==> src/rtl/freq_meas_pkg.sv <==
// Shared types for the frequency measurement sequencer: FSM states and the
// result status codes returned with each measurement.
package freq_meas_pkg;

  typedef enum logic [2:0] {
    IDLE,
    RESET_DET,
    WAIT_GAIN,
    WAIT_STABLE,
    ACCUM,
    REPORT
  } state_t;

  localparam logic [1:0] ST_OK        = 2'b00;
  localparam logic [1:0] ST_TIMEOUT   = 2'b01;
  localparam logic [1:0] ST_LOST_LOCK = 2'b10;

endpackage

==> src/rtl/freq_measure_period_averager.sv <==
// Sums 2^AVG_LOG2 detector periods taken every SAMPLE_INTERVAL cycles and
// presents the truncated mean on the cycle the last sample lands.
module period_averager #(
  parameter int PERIOD_WIDTH    = 16,
  parameter int AVG_LOG2        = 2,
  parameter int SAMPLE_INTERVAL = 64
) (
  input  logic                    clk,
  input  logic                    rst_n,
  input  logic                    clear,
  input  logic                    enable,
  input  logic [PERIOD_WIDTH-1:0] det_period,
  output logic                    done,
  output logic [PERIOD_WIDTH-1:0] avg
);

  localparam int IW = $clog2(SAMPLE_INTERVAL + 1);
  localparam int AW = PERIOD_WIDTH + AVG_LOG2;

  logic [IW-1:0]       interval_cnt;
  logic [AVG_LOG2-1:0] sample_cnt;
  logic [AW-1:0]       acc;
  logic [AW-1:0]       acc_sum;
  logic                sample;

  assign sample  = enable && (interval_cnt == IW'(SAMPLE_INTERVAL - 1));
  assign acc_sum = acc + AW'(det_period);
  assign done    = sample && (sample_cnt == '1);
  assign avg     = PERIOD_WIDTH'(acc_sum >> AVG_LOG2);

  // The block returns to its cleared state on its own after the final sample.
  always_ff @(posedge clk or negedge rst_n) begin
    if (!rst_n) begin
      interval_cnt <= '0;
      sample_cnt   <= '0;
      acc          <= '0;
    end else if (clear) begin
      interval_cnt <= '0;
      sample_cnt   <= '0;
      acc          <= '0;
    end else if (enable) begin
      if (sample) begin
        interval_cnt <= '0;
        sample_cnt   <= sample_cnt + AVG_LOG2'(1);
        acc          <= done ? '0 : acc_sum;
      end else begin
        interval_cnt <= interval_cnt + IW'(1);
      end
    end
  end

endmodule

==> src/rtl/freq_measure_ctrl.sv <==
// Measurement sequencer for the zero-crossing frequency detector (adc_clk domain).
// Define FREQ_MEAS_CONTINUOUS_EN to keep measuring after each successful report.
module freq_measure_ctrl
  import freq_meas_pkg::*;
#(
  parameter int PERIOD_WIDTH    = 16,
  parameter int AVG_LOG2        = 2,
  parameter int SAMPLE_INTERVAL = 64,
  parameter int SETTLE_CYCLES   = 16,
  parameter int TIMEOUT_CYCLES  = 1000000,
  parameter int MAX_RETRY       = 3
) (
  input  logic                    adc_clk,
  input  logic                    rst_n,
  input  logic                    start,
  input  logic                    stop,
  input  logic                    gain_stable,
  input  logic [PERIOD_WIDTH-1:0] det_period,
  input  logic                    det_stable,
  output logic                    det_rst_n,
  output logic                    busy,
  output logic                    res_valid,
  input  logic                    res_ready,
  output logic [PERIOD_WIDTH-1:0] res_period,
  output logic [1:0]              res_status
);

  localparam int SW = $clog2(SETTLE_CYCLES + 1);
  localparam int TW = $clog2(TIMEOUT_CYCLES + 1);
  localparam int RW = $clog2(MAX_RETRY + 2);

  state_t                  state, next_state;
  logic [SW-1:0]           settle_cnt;
  logic [TW-1:0]           tmo_cnt;
  logic [RW-1:0]           retry_cnt, retry_nxt;
  logic                    tmo_hit, fail, load_res;
  logic [1:0]              fail_code, status_nxt;
  logic [PERIOD_WIDTH-1:0] period_nxt, avg;
  logic                    avg_clear, avg_en, avg_done;

  assign tmo_hit = (tmo_cnt == TW'(TIMEOUT_CYCLES - 1));

  period_averager #(
    .PERIOD_WIDTH   (PERIOD_WIDTH),
    .AVG_LOG2       (AVG_LOG2),
    .SAMPLE_INTERVAL(SAMPLE_INTERVAL)
  ) u_avg (
    .clk       (adc_clk),
    .rst_n     (rst_n),
    .clear     (avg_clear),
    .enable    (avg_en),
    .det_period(det_period),
    .done      (avg_done),
    .avg       (avg)
  );

  always_comb begin
    next_state = state;
    retry_nxt  = retry_cnt;
    load_res   = 1'b0;
    period_nxt = '0;
    status_nxt = ST_OK;
    avg_clear  = 1'b1;
    avg_en     = 1'b0;
    fail       = 1'b0;
    fail_code  = ST_OK;
    case (state)
      IDLE: begin
        if (!stop && start) begin
          next_state = RESET_DET;
          retry_nxt  = '0;
        end
      end
      RESET_DET: begin
        if (stop) next_state = IDLE;
        else if (settle_cnt == SW'(SETTLE_CYCLES - 1)) next_state = WAIT_GAIN;
      end
      WAIT_GAIN: begin
        if (stop) next_state = IDLE;
        else if (gain_stable) next_state = WAIT_STABLE;
        else if (tmo_hit) begin
          fail      = 1'b1;
          fail_code = ST_TIMEOUT;
        end
      end
      WAIT_STABLE: begin
        if (stop) next_state = IDLE;
        else if (det_stable) next_state = ACCUM;
        else if (tmo_hit) begin
          fail      = 1'b1;
          fail_code = ST_TIMEOUT;
        end
      end
      ACCUM: begin
        avg_clear = 1'b0;
        if (stop) next_state = IDLE;
        else if (!det_stable || !gain_stable) begin
          // Losing lock discards any sample that would have landed this cycle.
          fail      = 1'b1;
          fail_code = ST_LOST_LOCK;
        end else begin
          avg_en = 1'b1;
          if (avg_done) begin
            next_state = REPORT;
            load_res   = 1'b1;
            period_nxt = avg;
          end
        end
      end
      REPORT: begin
        if (res_valid && res_ready) begin
          next_state = IDLE;
`ifdef FREQ_MEAS_CONTINUOUS_EN
          if (res_status == ST_OK) begin
            retry_nxt = '0;
            if (det_stable && gain_stable) begin
              // The handshake cycle counts as the first interval cycle, so
              // back-to-back results keep a fixed cadence.
              next_state = ACCUM;
              avg_clear  = 1'b0;
              avg_en     = 1'b1;
            end else begin
              next_state = WAIT_GAIN;
            end
          end
`endif
        end
      end
      default: next_state = IDLE;
    endcase

    if (fail) begin
      if (retry_cnt < RW'(MAX_RETRY)) begin
        retry_nxt  = retry_cnt + RW'(1);
        next_state = RESET_DET;
      end else begin
        next_state = REPORT;
        load_res   = 1'b1;
        period_nxt = '0;
        status_nxt = fail_code;
      end
    end
  end

  always_ff @(posedge adc_clk or negedge rst_n) begin
    if (!rst_n) begin
      state      <= IDLE;
      settle_cnt <= '0;
      tmo_cnt    <= '0;
      retry_cnt  <= '0;
      det_rst_n  <= 1'b0;
      busy       <= 1'b0;
      res_valid  <= 1'b0;
      res_period <= '0;
      res_status <= ST_OK;
    end else begin
      state      <= next_state;
      retry_cnt  <= retry_nxt;
      settle_cnt <= (state == RESET_DET) ? settle_cnt + SW'(1) : '0;
      tmo_cnt    <= (state == WAIT_GAIN || state == WAIT_STABLE) ? tmo_cnt + TW'(1) : '0;
      busy       <= (state != IDLE);
      det_rst_n  <= !(state == IDLE || state == RESET_DET);
      if (load_res) begin
        res_valid  <= 1'b1;
        res_period <= period_nxt;
        res_status <= status_nxt;
      end else if (res_valid && res_ready) begin
        res_valid <= 1'b0;
      end
    end
  end

endmodule

==> config.mk <==
export PLATFORM = ihp-sg13g2
export DESIGN_NAME = freq_measure_ctrl
export DESIGN_NICKNAME = d
export VERILOG_FILES = /design/src/rtl/freq_meas_pkg.sv /design/src/rtl/freq_measure_period_averager.sv /design/src/rtl/freq_measure_ctrl.sv
export SDC_FILE = /design/constraint.sdc
export NUM_CORES = 1
export LEC_CHECK = 0
export BUFFER_PORTS_ARGS = -buffer_cell sg13g2_buf_1
export CORE_MARGIN = 22
export CORE_UTILIZATION = 64
export CTS_CLUSTER_DIAMETER = 50
export DETAILED_ROUTE_END_ITERATION = 12
export PLACE_DENSITY = 0.92
export SETUP_SLACK_MARGIN = 0.02
export SYNTH_ARGS = -nofsm -noshare
export SYNTH_HDL_FRONTEND = slang
export SYNTH_SLANG_ARGS = --single-unit
==> constraint.sdc <==
create_clock -name adc_clk -period 4.1 [get_ports adc_clk]
set_input_delay 0.205 -clock adc_clk [delete_from_list [all_inputs] [get_ports adc_clk]]
set_output_delay 0.205 -clock adc_clk [all_outputs]
set_load 0.01 [all_outputs]
Word level (Yosys, flattened, before mapping) --
Index checks and enable logic that the tools add are counted.
Word-level totals: word-level logic and storage cells 118, bits in registers 79, bits of input ports 23
Cells by class: order comparisons 1, multiplexer cells 65, $add $sub $neg 6, equal/unequal tests 18, reduce and logical (&&, ||, !) cells 16
Operator list (count):
- $mux W16 | 6
- $mux W18 | 4
- $mux W3 | 17
- $mux W1 | 23
- $mux W7 | 3
- $add A20 B1 Y20 const B | 1
- $eq A20 B20 Y1 const B | 1
- $mux W20 | 1
- $add A18 B16 Y18 | 1
- $pmux W3 S6 | 1
- $ne A4 B4 Y1 const B | 4
- $mux W2 | 7
- $add A7 B1 Y7 const B | 1
- $eq A7 B6 Y1 const B | 1
- $reduce_and A7 Y1 | 1
- $eq A3 B2 Y1 const B | 2
- $eq A3 B3 Y1 const B | 2
- $ne A3 B3 Y1 const B | 2
- $pmux W2 S3 | 1
- $add A5 B1 Y5 const B | 1
- $eq A5 B4 Y1 const B | 1
- $mux W5 | 1
- $logic_and A1 B1 Y1 | 4
- $logic_not A1 Y1 | 4
- other kinds (13) | 16

Logic depth before layout (Yosys ltp) --
Gate-level depths: netlist of run 1.
word-level depth 14, mapped depth 13, mapped depth without buffers 9

By module --
Synthesis of run 1 repeated with hierarchy kept, for this count alone.
Unflattened totals: cells, all modules 553, area, all modules 8402.0 um^2
By module, submodules not included:
- freq_measure_ctrl | times used 1, area an instance 4487.0 um^2, cells an instance 259
- period_averager | times used 1, area an instance 3915.1 um^2, cells an instance 294

Worst setup path before layout of run 1 --
No wires, ideal clock.
path type flip-flop to flip-flop, start reg tmo_cnt[1], end reg tmo_cnt[18], stages on the path, launching flop included 13, buffers on the path 3, path slack 2368 ps, arrival time 1611 ps, library setup time 120 ps, path through dfrbpq_1 > and4_1 > and3_1 > buf_8 > and4_1 > buf_2 > and4_1 > and4_1 > and2_1 > buf_2 > nand3_1 > xor2_1 > nor2_2
On the way: word-level cells in the longest chain between the ends 2
RTL lines:
- start: declaration | RTL line freq_measure_ctrl.sv:34 | logic [TW-1:0] tmo_cnt;
- start signal: assignment | RTL line freq_measure_ctrl.sv:160 | tmo_cnt <= (state == WAIT_GAIN || state == WAIT_STABLE) ? tmo_cnt + TW'(1) : '0;
- $add A20 B1 Y20 | RTL line freq_measure_ctrl.sv:160
- $mux W20 | RTL line freq_measure_ctrl.sv:160
No other way between the ends. A chain may end at the register's enable or synchronous reset.

Worst setup path in the final report of run 1 --
start reg state[2], end reg res_period[15]
On the way: word-level cells in the longest chain between the ends 10
RTL lines:
- start: declaration | RTL line freq_measure_ctrl.sv:32 | state_t state, next_state;
- start signal: assignment | RTL line freq_measure_ctrl.sv:157 | state <= next_state;
- $eq A3 B3 Y1 | RTL line freq_measure_ctrl.sv:67 | case (state)
- $mux W1 | RTL line freq_measure_ctrl.sv:67
- $logic_and A1 B1 Y1 | RTL line freq_measure_period_averager.sv:26 | assign sample = enable && (interval_cnt == IW'(SAMPLE_INTERVAL - 1));
- $logic_and A1 B1 Y1 | RTL line freq_measure_period_averager.sv:28 | assign done = sample && (sample_cnt == '1);
- $mux W16 / $mux W1 (equally long branches) | RTL line freq_measure_ctrl.sv:103 | if (avg_done) begin
- $mux W16 / $mux W1 (equally long branches) | RTL line freq_measure_ctrl.sv:97 | else if (!det_stable || !gain_stable) begin
- $mux W16 / $mux W1 (equally long branches) | RTL line freq_measure_ctrl.sv:96 | if (stop) next_state = IDLE;
- $mux W16 / $mux W1 (equally long branches) | RTL line freq_measure_ctrl.sv:67
- $mux W16 / $mux W1 (equally long branches) | RTL line freq_measure_ctrl.sv:133 | if (retry_cnt < RW'(MAX_RETRY)) begin
- $mux W16 / $mux W1 (equally long branches) | RTL line freq_measure_ctrl.sv:132 | if (fail) begin
- end signal: assignment | RTL line freq_measure_ctrl.sv:165 | res_period <= period_nxt;
- end: declaration | RTL line freq_measure_ctrl.sv:24 | output logic [PERIOD_WIDTH-1:0] res_period,
Several ways; a longest one is shown, not always the timed one.

==> impl_metrics.csv, run 1 <==
group,metric,value,unit
run_status,run_status,"finished with violations",
run_status,violations,"fanout limit",
finish,final_design_area_no_fill,0.008834,mm2
clock_network,numCtsBuffers,17,
floorplan,std_cell_rows,29,
clock_network,tritoncts,"done",
finish,syn2layout_area_growth,7.199,%
drt,dr_total_vias,3796,
clock_network,post_cts_resize_count,0,
finish,regArea,0.003870,mm2
drt,route.metal3.wl,5.461,mm
drt,wl_metal4,566,um
critical_path,cp.buffers_inverters,1,
logic_synthesis,synth_top_flop_cell,"dfrbpq_1",
drt,first_iter_violations,253,
finish,fraction_of_final_layout_cells_sized_beyond_drive_strength_1,3.938,%
clock_network,cts_hold_buffers,0,
timing,timing.final.crit_period,1.931,ns
clock_network,clock-sinks,79,
min_path,holdCritStartpoint,"res_ready",
critical_path,crit_family,"simple AND/OR/NAND/NOR gates",
finish,net_count_final,608,
critical_path,crit_path_frequent_cell,"nor2_1",
floorplan,die_w,157.5,um
clock_network,number_of_levels_the_h_tree_was_split_into,4,
floorplan,num_io_pins,44,
drt,antenna_violating_nets_post_route,0,
min_path,timing.hold.worst.class,"in2reg",
timing,number_of_max_fanout_violations_in_the_final_report,1,
placed_design,post-place-cells,566,
timing,clock.fmax,518.0,MHz
drt,drc,0,
floorplan,initial_utilization,66.36,%
placed_design,number_of_port_buffers,43,
floorplan,core_region_area,0.01242,mm2
critical_path,setup.worst_path.start,"state[2]$_DFFE_PN0P_",
critical_path,crit-reg2reg-launch,"state[2]$_DFFE_PN0P_",
pwr,worst_ir_drop_vdd,2.740,mV
finish,antenna_cells,0,
logic_synthesis,synthesis.instances,531,
clock_network,postCtsSetupBuffers,0,
finish,utilization_of_the_core_after_routing,71.14,%
critical_path,cp_data_required_time,4.31,ns
critical_path,critPathMaxFanout,8,
timing,max_slew.worst_pin.slew,0.3117,ns
timing,timing_hold_violations_final,0,
logic_synthesis,yosysUniqueCellTypes,33,
global_routing,antenna_violations_before_repair,0,
floorplan,tap_cells,0,
logic_synthesis,syn-num-nets,554,
finish,filler_cell_count,555,
drt,route.detailed.vias_per_inst,6.500,
timing,timing_max_transition_violations_final,0,
placed_design,dp_hpwl,11.22,mm
timing,skew,0.003110,ns
global_routing,first_global_vias,3686,
timing,timing.slew.headroom,87.57,%
critical_path,worstSetupEndpointType,"flop",
timing,fin_crit_sh,47.09,%
drt,post_drt_wl_per_cell,24.16,um
logic_synthesis,synth.avg_cell_area,15.52,um2
global_routing,overflow,0,
timing,post_route_setup_tns,0,ns
global_routing,global_route.usage.total,8.115,%
clock_network,cts.path.max_buffers,2,
timing,rsz0062_at_grt,"no",
finish,final-instance-count-excl-fill,584,
logic_synthesis,synth-seq-cells,79,
drt,wl_metal2,8.055,mm
timing,setup_violations,0,
global_routing,grt_pass1_wl,23.00,mm
finish,multiInputGateArea,0.003925,mm2
floorplan,floorplan.die_area,0.02480,mm2
critical_path,slowest_stage,"nor3_1",
critical_path,worstPathCellList,"nand2b_1 > nor3_1 > nand4_1 > and2_1 > nor2_1 > nor2_1 > buf_1 > a21oi_1 > o21ai_1",
logic_synthesis,synthesis.yosys.warnings,1,
critical_path,worst-endpoint-arrival,2.14,ns
placed_design,detailed_place.area,0.008437,mm2
critical_path,kind_of_critical_path,"reg2reg",
global_routing,grt_max_degree,17,
placed_design,place_congestion,0.5055,
clock_network,clk_pin_slew_worst_paths,0.03,ns
pwr,power_leakage,0.2719,uW
flow_run,max_cap_violations,0,
clock_network,clockRootBuffer,"buf_4",
critical_path,startpoint_type,"flop",
critical_path,worst_path_largest_cell_delay,0.26,ns
logic_synthesis,synth.cell_area,0.008241,mm2
pwr,power_density,199.5,mW/mm2
clock_network,clock_latency_reported_for_the_late_side_of_the_worst_skew_pair,0.33,ns
critical_path,reg2reg_slack,2.17,ns
floorplan,die_h,157.5,um
logic_synthesis,synth.yosys.seq_area_share,46.96,%
drt,detail_route.first_pass.iterations,4,
drt,route.final.wire_length,14.11,mm
==> synth_stat cells, drive strengths merged, types with 6 or more instances <==
cell type / n / area (um2)
and4: 6 / 87.09
o21ai: 53 / 480.8
xor2: 26 / 377.4
a21o: 10 / 127.0
xnor2: 35 / 508.0
nand2: 63 / 460.9
inv: 22 / 119.8
buf: 37 / 326.6
nor3: 11 / 99.79
nand3: 20 / 181.4
dfrbpq: 79 / 3870
nand2b: 7 / 68.95
a221oi: 8 / 116.1
and2: 18 / 163.3
nor2: 72 / 526.2
a21oi: 26 / 241.3
nor4: 6 / 87.09
mux2: 6 / 108.9
==> power by group <==
part | switching [uW] | internal (uW)
Combinational | 105 | 56.4
Clock | 191 | 294
Sequential | 21.7 | 1090
==> routing by layer <==
layer / GRT usage (%) / part of all wire [%]
Metal5: 0 / 0.18
Metal4: 0.1134 / 4.0
Metal3: 10.86 / 39
Metal2: 23.02 / 57
==> final timing paths <==
kind | cells after the start | to
max in group asynchronous | 5 | u_avg.acc[10]$_DFFE_PN0P_
max | 9 | res_period[15]$_DFFE_PN0P_
min reg2reg | 2 | res_period[9]$_DFFE_PN0P_
min in group asynchronous | 1 | u_avg.acc[17]$_DFFE_PN0P_
min | 2 | res_valid$_DFFE_PN0P_
max reg2reg | 9 | res_period[15]$_DFFE_PN0P_
==> registers in the layout, summed over array words and instances, names as in the netlist, 2 cells and up <==
signal,count
settle_cnt,5
u_avg.acc,18
res_period,16
tmo_cnt,20
state,3
retry_cnt,3
u_avg.sample_cnt,2
u_avg.interval_cnt,7
res_status,2
==> cell type report <==
type	instances	area share [%]
multi-input cells	393	44.42
flip-flops and latches	79	43.81
repair buffers	72	5.915
clock buffers	17	4.436
inverters	22	1.356
clock inverters	1	0.06161
==> per-stage QoR <==
stage | total power (uW) | setup slack (ns) | hold slack [ns]
after detailed placement | 1286 | 2.205 | 0.2760
after global placement | 1277 | 2.277 | 0.2736
final | 1762 | 2.169 | 0.04929
after floorplan | 1231 | 2.368 | 0.2658
after global routing | 1815 | 2.054 | 0.04134
after CTS | 1767 | 2.194 | 0.04093
==> layout by cell type (no fill, tap or decap), drive strengths merged, types with 5 or more instances in the layout <==
| cell | instances |
|---|---|
| a21o | 10 |
| a21oi | 26 |
| a221oi | 8 |
| and2 | 18 |
| and3 | 5 |
| and4 | 6 |
| buf | 89 |
| dfrbpq | 79 |
| inv | 23 |
| mux2 | 6 |
| nand2 | 63 |
| nand2b | 7 |
| nand3 | 20 |
| nand3b | 5 |
| nor2 | 72 |
| nor2b | 5 |
| nor3 | 11 |
| nor4 | 6 |
| o21ai | 53 |
| xnor2 | 35 |
| xor2 | 26 |
==> logic make-up (layout without fill, tap and decap cells) <==
| family | count (synthesis) | after routing | share of synthesized area (%) |
|---|---|---|---|
| and+or+nand+nor | 225 | 225 | 23.32 |
| muxes | 6 | 6 | 1.321 |
| DFF | 79 | 79 | 46.96 |
| AOI/OAI and AO/OA | 101 | 101 | 12.24 |
| xor gates and xnor gates | 61 | 61 | 10.74 |
| buffers and inverters | 59 | 112 | 5.416 |
(Power assumes the default switching activity.)
==> run 2, diff against run 1 <==
Settings changed: CORE_UTILIZATION 64 to 54, PLACE_DENSITY 0.92 to 0.83.
Clock period 4.1 ns to 1.6 ns, I/O delays scaled along.
==> run 2 against run 1 <==
The flow finishes with violations (fanout limit, setup timing). Register-to-register slack got worse by 2.2 ns. Sequential cell count unchanged. Combinational power increased to 2.9 times the previous value. Setup slack got worse by 2.2 ns. Wire length increased by 8.4%. First-iteration DRC count unchanged. Die area increased by 13%. Critical endpoint is now u_avg.acc[11]$_DFFE_PN0P_.
==> impl_metrics.csv, run 2 (synthesized netlist as in run 1, its figures left out) <==
group,metric,value,unit
run_status,run_status,"finished with violations",
run_status,violations,"fanout limit, setup timing",
flow_run,max_cap_violations,0,
critical_path,critical_path.reg2reg.endpoint,"u_avg.acc[11]$_DFFE_PN0P_",
clock_network,cts.path.max_buffers,2,
timing,timing.final.crit_period,1.604,ns
critical_path,reg2reg_slack,-0.004,ns
drt,wl_metal4,629,um
drt,route.metal3.wl,5.886,mm
timing,setup_violations,3,
finish,final_design_area_no_fill,0.009629,mm2
floorplan,tap_cells,0,
critical_path,startpoint_type,"flop",
pwr,power_density,490.7,mW/mm2
timing,clock.fmax,623.3,MHz
global_routing,overflow,0,
drt,detail_route.first_pass.iterations,4,
drt,antenna_violating_nets_post_route,0,
critical_path,worstRegToRegCells,10,
placed_design,number_of_port_buffers,43,
finish,layout_common_cells,"buf_1, dfrbpq_1, nor2_1",
drt,dr_total_vias,4033,
placed_design,detailed_place.area,0.008687,mm2
timing,max_slew.worst_pin.slew,0.2474,ns
global_routing,grt_max_degree,17,
timing,timing_max_transition_violations_final,0,
floorplan,initial_utilization,55.23,%
critical_path,crit-reg2reg-launch,"u_avg.acc[3]$_DFFE_PN0P_",
drt,post_drt_wl_per_cell,22.79,um
floorplan,floorplan.die_area,0.02807,mm2
floorplan,num_io_pins,44,
clock_network,clockRootBuffer,"buf_4",
pwr,worst_ir_drop_vdd,11.54,mV
placed_design,dp_hpwl,11.20,mm
finish,antenna_cells,0,
finish,fraction_of_final_layout_cells_sized_beyond_drive_strength_1,8.793,%
global_routing,global_route.usage.total,7.328,%
min_path,timing.hold.worst.class,"in2async",
finish,syn2layout_area_growth,16.84,%
drt,drc,0,
global_routing,first_global_vias,3873,
clock_network,number_of_levels_the_h_tree_was_split_into,4,
clock_network,clock_latency_reported_for_the_late_side_of_the_worst_skew_pair,0.34,ns
placed_design,place_congestion,0.5085,
critical_path,cp_data_required_time,1.83,ns
timing,skew,0.004797,ns
drt,wl_metal2,8.778,mm
clock_network,clk_pin_slew_worst_paths,0.04,ns
pwr,report.power.total,4725,uW
critical_path,kind_of_critical_path,"reg2reg",
finish,most_frequent_standard_cell_in_the_layout_excluding_fill_and_tap_cells,"buf_1",
floorplan,core_region_area,0.01492,mm2
timing,timing.slew.headroom,90.13,%
finish,number_of_flip_flops_under_the_largest_register_name,20,
critical_path,worstSetupEndpointType,"flop",
timing,worst_setup_slack_final,-0.004285,ns
clock_network,clock-sinks,79,
floorplan,die_h,167.5,um
pwr,power_leakage,0.3824,uW
critical_path,worst-endpoint-arrival,1.83,ns
timing,post_route_setup_tns,-0.007186,ns
drt,route.final.wire_length,15.29,mm
finish,leading_registers_by_flop_count,"tmo_cnt x20, u_avg.acc x18, res_period x16",
finish,net_count_final,682,
finish,max_flop_register,"tmo_cnt",
floorplan,std_cell_rows,32,
timing,timing_hold_violations_final,0,
critical_path,critPathMaxFanout,5,
clock_network,tritoncts,"done",
global_routing,grt_pass1_wl,24.03,mm
clock_network,numCtsBuffers,17,
timing,rsz0062_at_grt,"yes",
floorplan,die_w,167.5,um
timing,fin_crit_sh,100.3,%
drt,first_iter_violations,253,
timing,number_of_max_fanout_violations_in_the_final_report,1,
global_routing,antenna_violations_before_repair,0,
drt,route.detailed.vias_per_inst,6.010,
-- run 2: per-stage QoR --
| stage | cells | hold WS (ns) | setup slack [ns] | utilization, % |
|---|---|---|---|---|
| after CTS | 636 | 0.03182 | -0.002257 | 62.31 |
| after floorplan | 531 | 0.1538 | -0.02757 | - |
| after global placement | 598 | 0.2497 | -0.01962 | 58.22 |
| after detailed placement | 598 | 0.2654 | -0.07396 | 58.22 |
| after global routing | 671 | 0.02610 | -0.1407 | 64.53 |
| final | 671 | 0.03916 | -0.004285 | 64.53 |
-- run 2: how the worst max path moves through the flow --
stage / start / to / slack, ns
floorplan: tmo_cnt[0]$_DFF_PN0_ / tmo_cnt[18]$_DFF_PN0_ / -0.03
global route: u_avg.acc[3]$_DFFE_PN0P_ / u_avg.acc[11]$_DFFE_PN0P_ / -0.14
CTS: u_avg.acc[3]$_DFFE_PN0P_ / res_period[13]$_DFFE_PN0P_ / -0.002
detailed placement: u_avg.acc[5]$_DFFE_PN0P_ / u_avg.acc[17]$_DFFE_PN0P_ / -0.07
finish: u_avg.acc[3]$_DFFE_PN0P_ / u_avg.acc[11]$_DFFE_PN0P_ / -0.004
global placement: u_avg.acc[1]$_DFFE_PN0P_ / u_avg.acc[17]$_DFFE_PN0P_ / -0.02
-- run 2: worst max-delay path, stage by stage (launching register included) --
cell      delay (ns)
dfrbpq_2        0.20
a21o_1          0.12
a221oi_1        0.08
nand3b_1        0.18
buf_1           0.12
a221oi_1        0.17
nor4_2          0.09
a221oi_1        0.15
xnor2_1         0.17
o21ai_1         0.08
a21o_1          0.12
-- run 2: power breakdown --
part	internal, uW	switching (uW)
registers	2810	53.1
logic	179	291
clock network	847	546
-- run 2: layer usage --
layer | global-route usage [%] | vias up | part of all wire (%)
Metal2 | 20.22 | 1815 | 57
Metal3 | 10.29 | 117 | 38
Metal5 | 0 | - | 0
Metal1 | - | 2101 | -
Metal4 | 0 | 0 | 4.1
-- run 2: repair_timing --
item	4_1_cts	5_1_grt
hold endpoints to repair	2	0
pin swaps	15	23
setup buffers	5	36
endpoints found under the setup margin	22	40
gates resized for setup	11	19
hold buffers	2	0
-- run 2: layout make-up --
class	instances	area [um2]
clock buffers	30	486.3
clock inverters	1	5.443
fillers	748	5293
inverters	22	119.8
multi-input cells	393	3999
flip-flops and latches	79	3883
repair buffers	146	1136
==> run 3, diff against run 2 <==
Settings changed: SYNTH_HIERARCHICAL from default to 1.
Clock period 1.6 ns to 1.3 ns, I/O delays scaled along.
==> run 3 against run 2 <==
The flow still finishes with violations (fanout limit, setup timing). Non-clock buffer count grew 82. Sequential power rose by 19%. Sequential share of layout area shrank 4.7 points. Sequential cell count unchanged. Synthesized cell count is 4.1% higher. Core utilization up 7.9 points. Critical endpoint is now res_period[15]$_DFFE_PN0P_.
==> impl_metrics.csv, run 3 <==
group,metric,value,unit
critical_path,slowest_stage,"dfrbpq_2",
logic_synthesis,synth_top_flop_cell,"dfrbpq_1",
logic_synthesis,synth.cell_area,0.008402,mm2
pwr,report.power.total,5397,uW
global_routing,grt_max_degree,17,
logic_synthesis,post-synth-top-count-cell,"nand2_1",
timing,fin_worst_hold_slack,0.04296,ns
finish,utilization_of_the_core_after_routing,72.48,%
floorplan,num_io_pins,44,
drt,antenna_violating_nets_post_route,0,
finish,antenna_cells,0,
drt,route.metal3.wl,6.972,mm
logic_synthesis,combinational_family_with_the_most_area_after_synthesis,"simple AND/OR/NAND/NOR gates",
clock_network,number_of_levels_the_h_tree_was_split_into,4,
timing,setup_violations,41,
drt,route.detailed.vias_per_inst,6.050,
critical_path,kind_of_critical_path,"reg2reg",
floorplan,floorplan.die_area,0.02847,mm2
finish,net_count_final,805,
flow_run,max_cap_violations,0,
floorplan,tap_cells,0,
critical_path,crit_family,"compound AO/OA/AOI/OAI gates",
finish,fraction_of_final_layout_cells_sized_beyond_drive_strength_1,16.13,%
drt,post_drt_wl_per_cell,22.92,um
logic_synthesis,netlist.area_leader.share,46.06,%
finish,filler_cell_count,661,
logic_synthesis,post_synth_mux_area_share,0.2159,%
timing,timing.final.crit_period,1.713,ns
clock_network,clk_pin_slew_worst_paths,0.04,ns
finish,leading_registers_by_flop_count,"tmo_cnt x20, u_avg/acc x18, res_period x16",
finish,layout_common_cells,"buf_1, dfrbpq_1, nor2_1",
critical_path,cp_data_required_time,1.50,ns
min_path,holdCritStartpoint,"start",
run_status,run_status,"finished with violations",
global_routing,grt_pass1_wl,27.84,mm
finish,most_frequent_standard_cell_in_the_layout_excluding_fill_and_tap_cells,"buf_1",
logic_synthesis,synthSimpleGateAreaFrac,28.22,%
finish,final-instance-count-excl-fill,781,
critical_path,startpoint_type,"flop",
timing,fin_crit_sh,131.8,%
finish,final_design_area_no_fill,0.01090,mm2
clock_network,clock-sinks,79,
pwr,sequentialPowerShare,63.0,%
logic_synthesis,yosysUniqueCellTypes,34,
logic_synthesis,synth-xor-area-share,9.329,%
timing,rsz0062_at_grt,"yes",
drt,detail_route.first_pass.iterations,5,
logic_synthesis,synth_compound_gate_area_share,12.56,%
timing,worst_setup_slack_final,-0.4132,ns
clock_network,clockRootBuffer,"buf_4",
floorplan,core_region_area,0.01504,mm2
logic_synthesis,syn-num-nets,576,
clock_network,clock_latency_reported_for_the_late_side_of_the_worst_skew_pair,0.33,ns
critical_path,critPathMaxFanout,3,
run_status,violations,"fanout limit, setup timing",
clock_network,numCtsBuffers,17,
logic_synthesis,synth.top_cells.by_area,"dfrbpq_1, nand2_1, nor2_1",
placed_design,place_congestion,0.5227,
critical_path,worst_path_largest_cell_delay,0.20,ns
critical_path,crit-reg2reg-launch,"u_avg/acc[9]$_DFFE_PN0P_",
drt,drc,0,
timing,timing_hold_violations_final,0,
pwr,power_leakage,0.3349,uW
placed_design,dp_hpwl,12.76,mm
timing,timing_max_transition_violations_final,0,
critical_path,worst-endpoint-arrival,1.92,ns
logic_synthesis,synth.yosys.seq_area_share,46.06,%
timing,timing.slew.headroom,91.12,%
timing,skew,0.006561,ns
logic_synthesis,synthTopCellsByCount,"nand2_1, dfrbpq_1, nor2_1, o21ai_1, nand3_1",
placed_design,number_of_port_buffers,43,
drt,first_iter_violations,370,
logic_synthesis,synthesis.yosys.warnings,4,
placed_design,detailed_place.area,0.009711,mm2
pwr,net-switching-power,924.5,uW
clock_network,cts.path.max_buffers,2,
pwr,power_frac_clock,29.1,%
finish,syn2layout_area_growth,29.71,%
finish,max_flop_register,"tmo_cnt",
timing,max_slew.worst_pin.slew,0.2226,ns
drt,route.final.wire_length,17.90,mm
logic_synthesis,synthesis.instances,553,
finish,number_of_flip_flops_under_the_largest_register_name,20,
critical_path,worstPathCellList,"nand2_2 > o21ai_1 > buf_1 > inv_2 > buf_1 > a21o_1 > or3_2 > a22oi_1 > nor2_2 > a21oi_2 > xor2_1 > nand2_1 > o21ai_1",
min_path,timing.hold.worst.class,"in2reg",
critical_path,critical_path.reg2reg.endpoint,"res_period[15]$_DFFE_PN0P_",
timing,clock.fmax,583.7,MHz
min_path,holdPathEnd,"retry_cnt[0]$_DFF_PN0_",
min_path,timing.hold.worst_path_depth,4,
pwr,worst_ir_drop_vdd,13.00,mV
pwr,power_density,495.1,mW/mm2
timing,number_of_max_fanout_violations_in_the_final_report,1,
critical_path,cp.buffers_inverters,3,
global_routing,antenna_violations_before_repair,0,
global_routing,overflow,0,
drt,wl_metal4,1.166,mm
logic_synthesis,synth.avg_cell_area,15.19,um2
floorplan,initial_utilization,55.88,%
placed_design,post-place-cells,718,
global_routing,first_global_vias,4585,
floorplan,std_cell_rows,32,
pwr,combinational_group_share_of_total_power,7.9,%
logic_synthesis,yosysTopAreaCell,"dfrbpq_1",
critical_path,worstSetupEndpointType,"flop",
floorplan,die_w,168.7,um
pwr,power.switching_fraction,17.13,%
pwr,internal_power,4472,uW
drt,dr_total_vias,4725,
critical_path,worstRegToRegCells,13,
logic_synthesis,synth-seq-cells,79,
floorplan,die_h,168.7,um
global_routing,global_route.usage.total,8.368,%
drt,wl_metal2,9.742,mm
critical_path,reg2reg_slack,-0.41,ns
clock_network,tritoncts,"done",
==> run 3: changes by cell type after synthesis, sizes merged, moves of 5 or more <==
cell / previous run / this run
nand2: 63 / 86
buf: 37 / 18
nand3: 20 / 29
a22oi: 4 / 12
or3: 1 / 9
xnor2: 35 / 27
o21ai: 53 / 46
or2: 2 / 9
and2: 18 / 13
and4: 6 / 1
mux2: 6 / 1
nand4: 4 / 9
nor2b: 5 / 10
==> run 3: cell families (layout without fill, tap and decap cells) <==
| family | Yosys count | after routing |
|---|---|---|
| AND/OR/NAND/NOR | 277 | 277 |
| buffers and inverters | 39 | 267 |
| AO/OA/AOI/OAI | 103 | 103 |
| XOR/XNOR | 54 | 54 |
| flip-flops | 79 | 79 |
| multiplexers | 1 | 1 |
==> run 3: worst min-delay path: stages <==
cell and delay, ns:
buf_1 0.09, a22oi_1 0.08, a21oi_1 0.05, o21ai_1 0.05
==> run 3: worst max path at each step <==
stage / from / to / slack [ns] / depth (start not counted)
after floorplan: state[1]$_DFFE_PN0P_ / res_period[3]$_DFFE_PN0P_ / -0.46 / 13
after global placement: u_avg/acc[1]$_DFFE_PN0P_ / res_period[8]$_DFFE_PN0P_ / -0.28 / 12
after detailed placement: state[1]$_DFFE_PN0P_ / u_avg/acc[17]$_DFFE_PN0P_ / -0.38 / 12
after CTS: u_avg/acc[9]$_DFFE_PN0P_ / res_period[15]$_DFFE_PN0P_ / -0.34 / 14
after global routing: u_avg/acc[10]$_DFFE_PN0P_ / res_period[12]$_DFFE_PN0P_ / -0.54 / 14
final: u_avg/acc[9]$_DFFE_PN0P_ / res_period[15]$_DFFE_PN0P_ / -0.41 / 13
==> run 3: cell type report <==
cell class,count,area (um2),area share (%)
Timing Repair Buffer,228,2070,18.99
Clock inverter,1,5.443,0.04994
Multi-Input combinational cell,435,4433,40.67
Sequential cell,79,3877,35.58
Clock buffer,17,391.9,3.596
Inverter,21,121.6,1.115
==> run 3: through the flow <==
step           setup slack (ns)  setup TNS, ns
5_1_grt                 -0.5446         -16.75
6_report                -0.4132         -12.06
3_3_place_gp            -0.2819         -9.348
3_5_place_dp            -0.3764         -11.99
2_1_floorplan           -0.4590         -16.18
4_1_cts                 -0.3371         -10.74
==> run 3: power by group through the flow <==
stage,logic (uW),registers [uW],clock network (uW)
2_1_floorplan,189,3430,0
3_3_place_gp,362,3430,0
3_5_place_dp,377,3430,0
4_1_cts,406,3390,1600
5_1_grt,471,3400,1680
6_report,427,3400,1570
==> run 3: what timing repair did <==
item | CTS | global route
endpoints found under the setup margin | 45 | 52
endpoints found under the hold margin | 2 | 0
gates resized for setup | 61 | 28
setup buffers | 29 | 23
pin swaps | 46 | 51
hold buffers | 2 | 0
==> run 3: metal layers <==
metal	vias to the layer above	part of all wire, %	global-route usage [%]
Metal1	2402	-	-
Metal2	2109	54	22.36
Metal3	210	39	11.76
Metal4	4	6.5	0.6861
Metal5	-	0.11	0
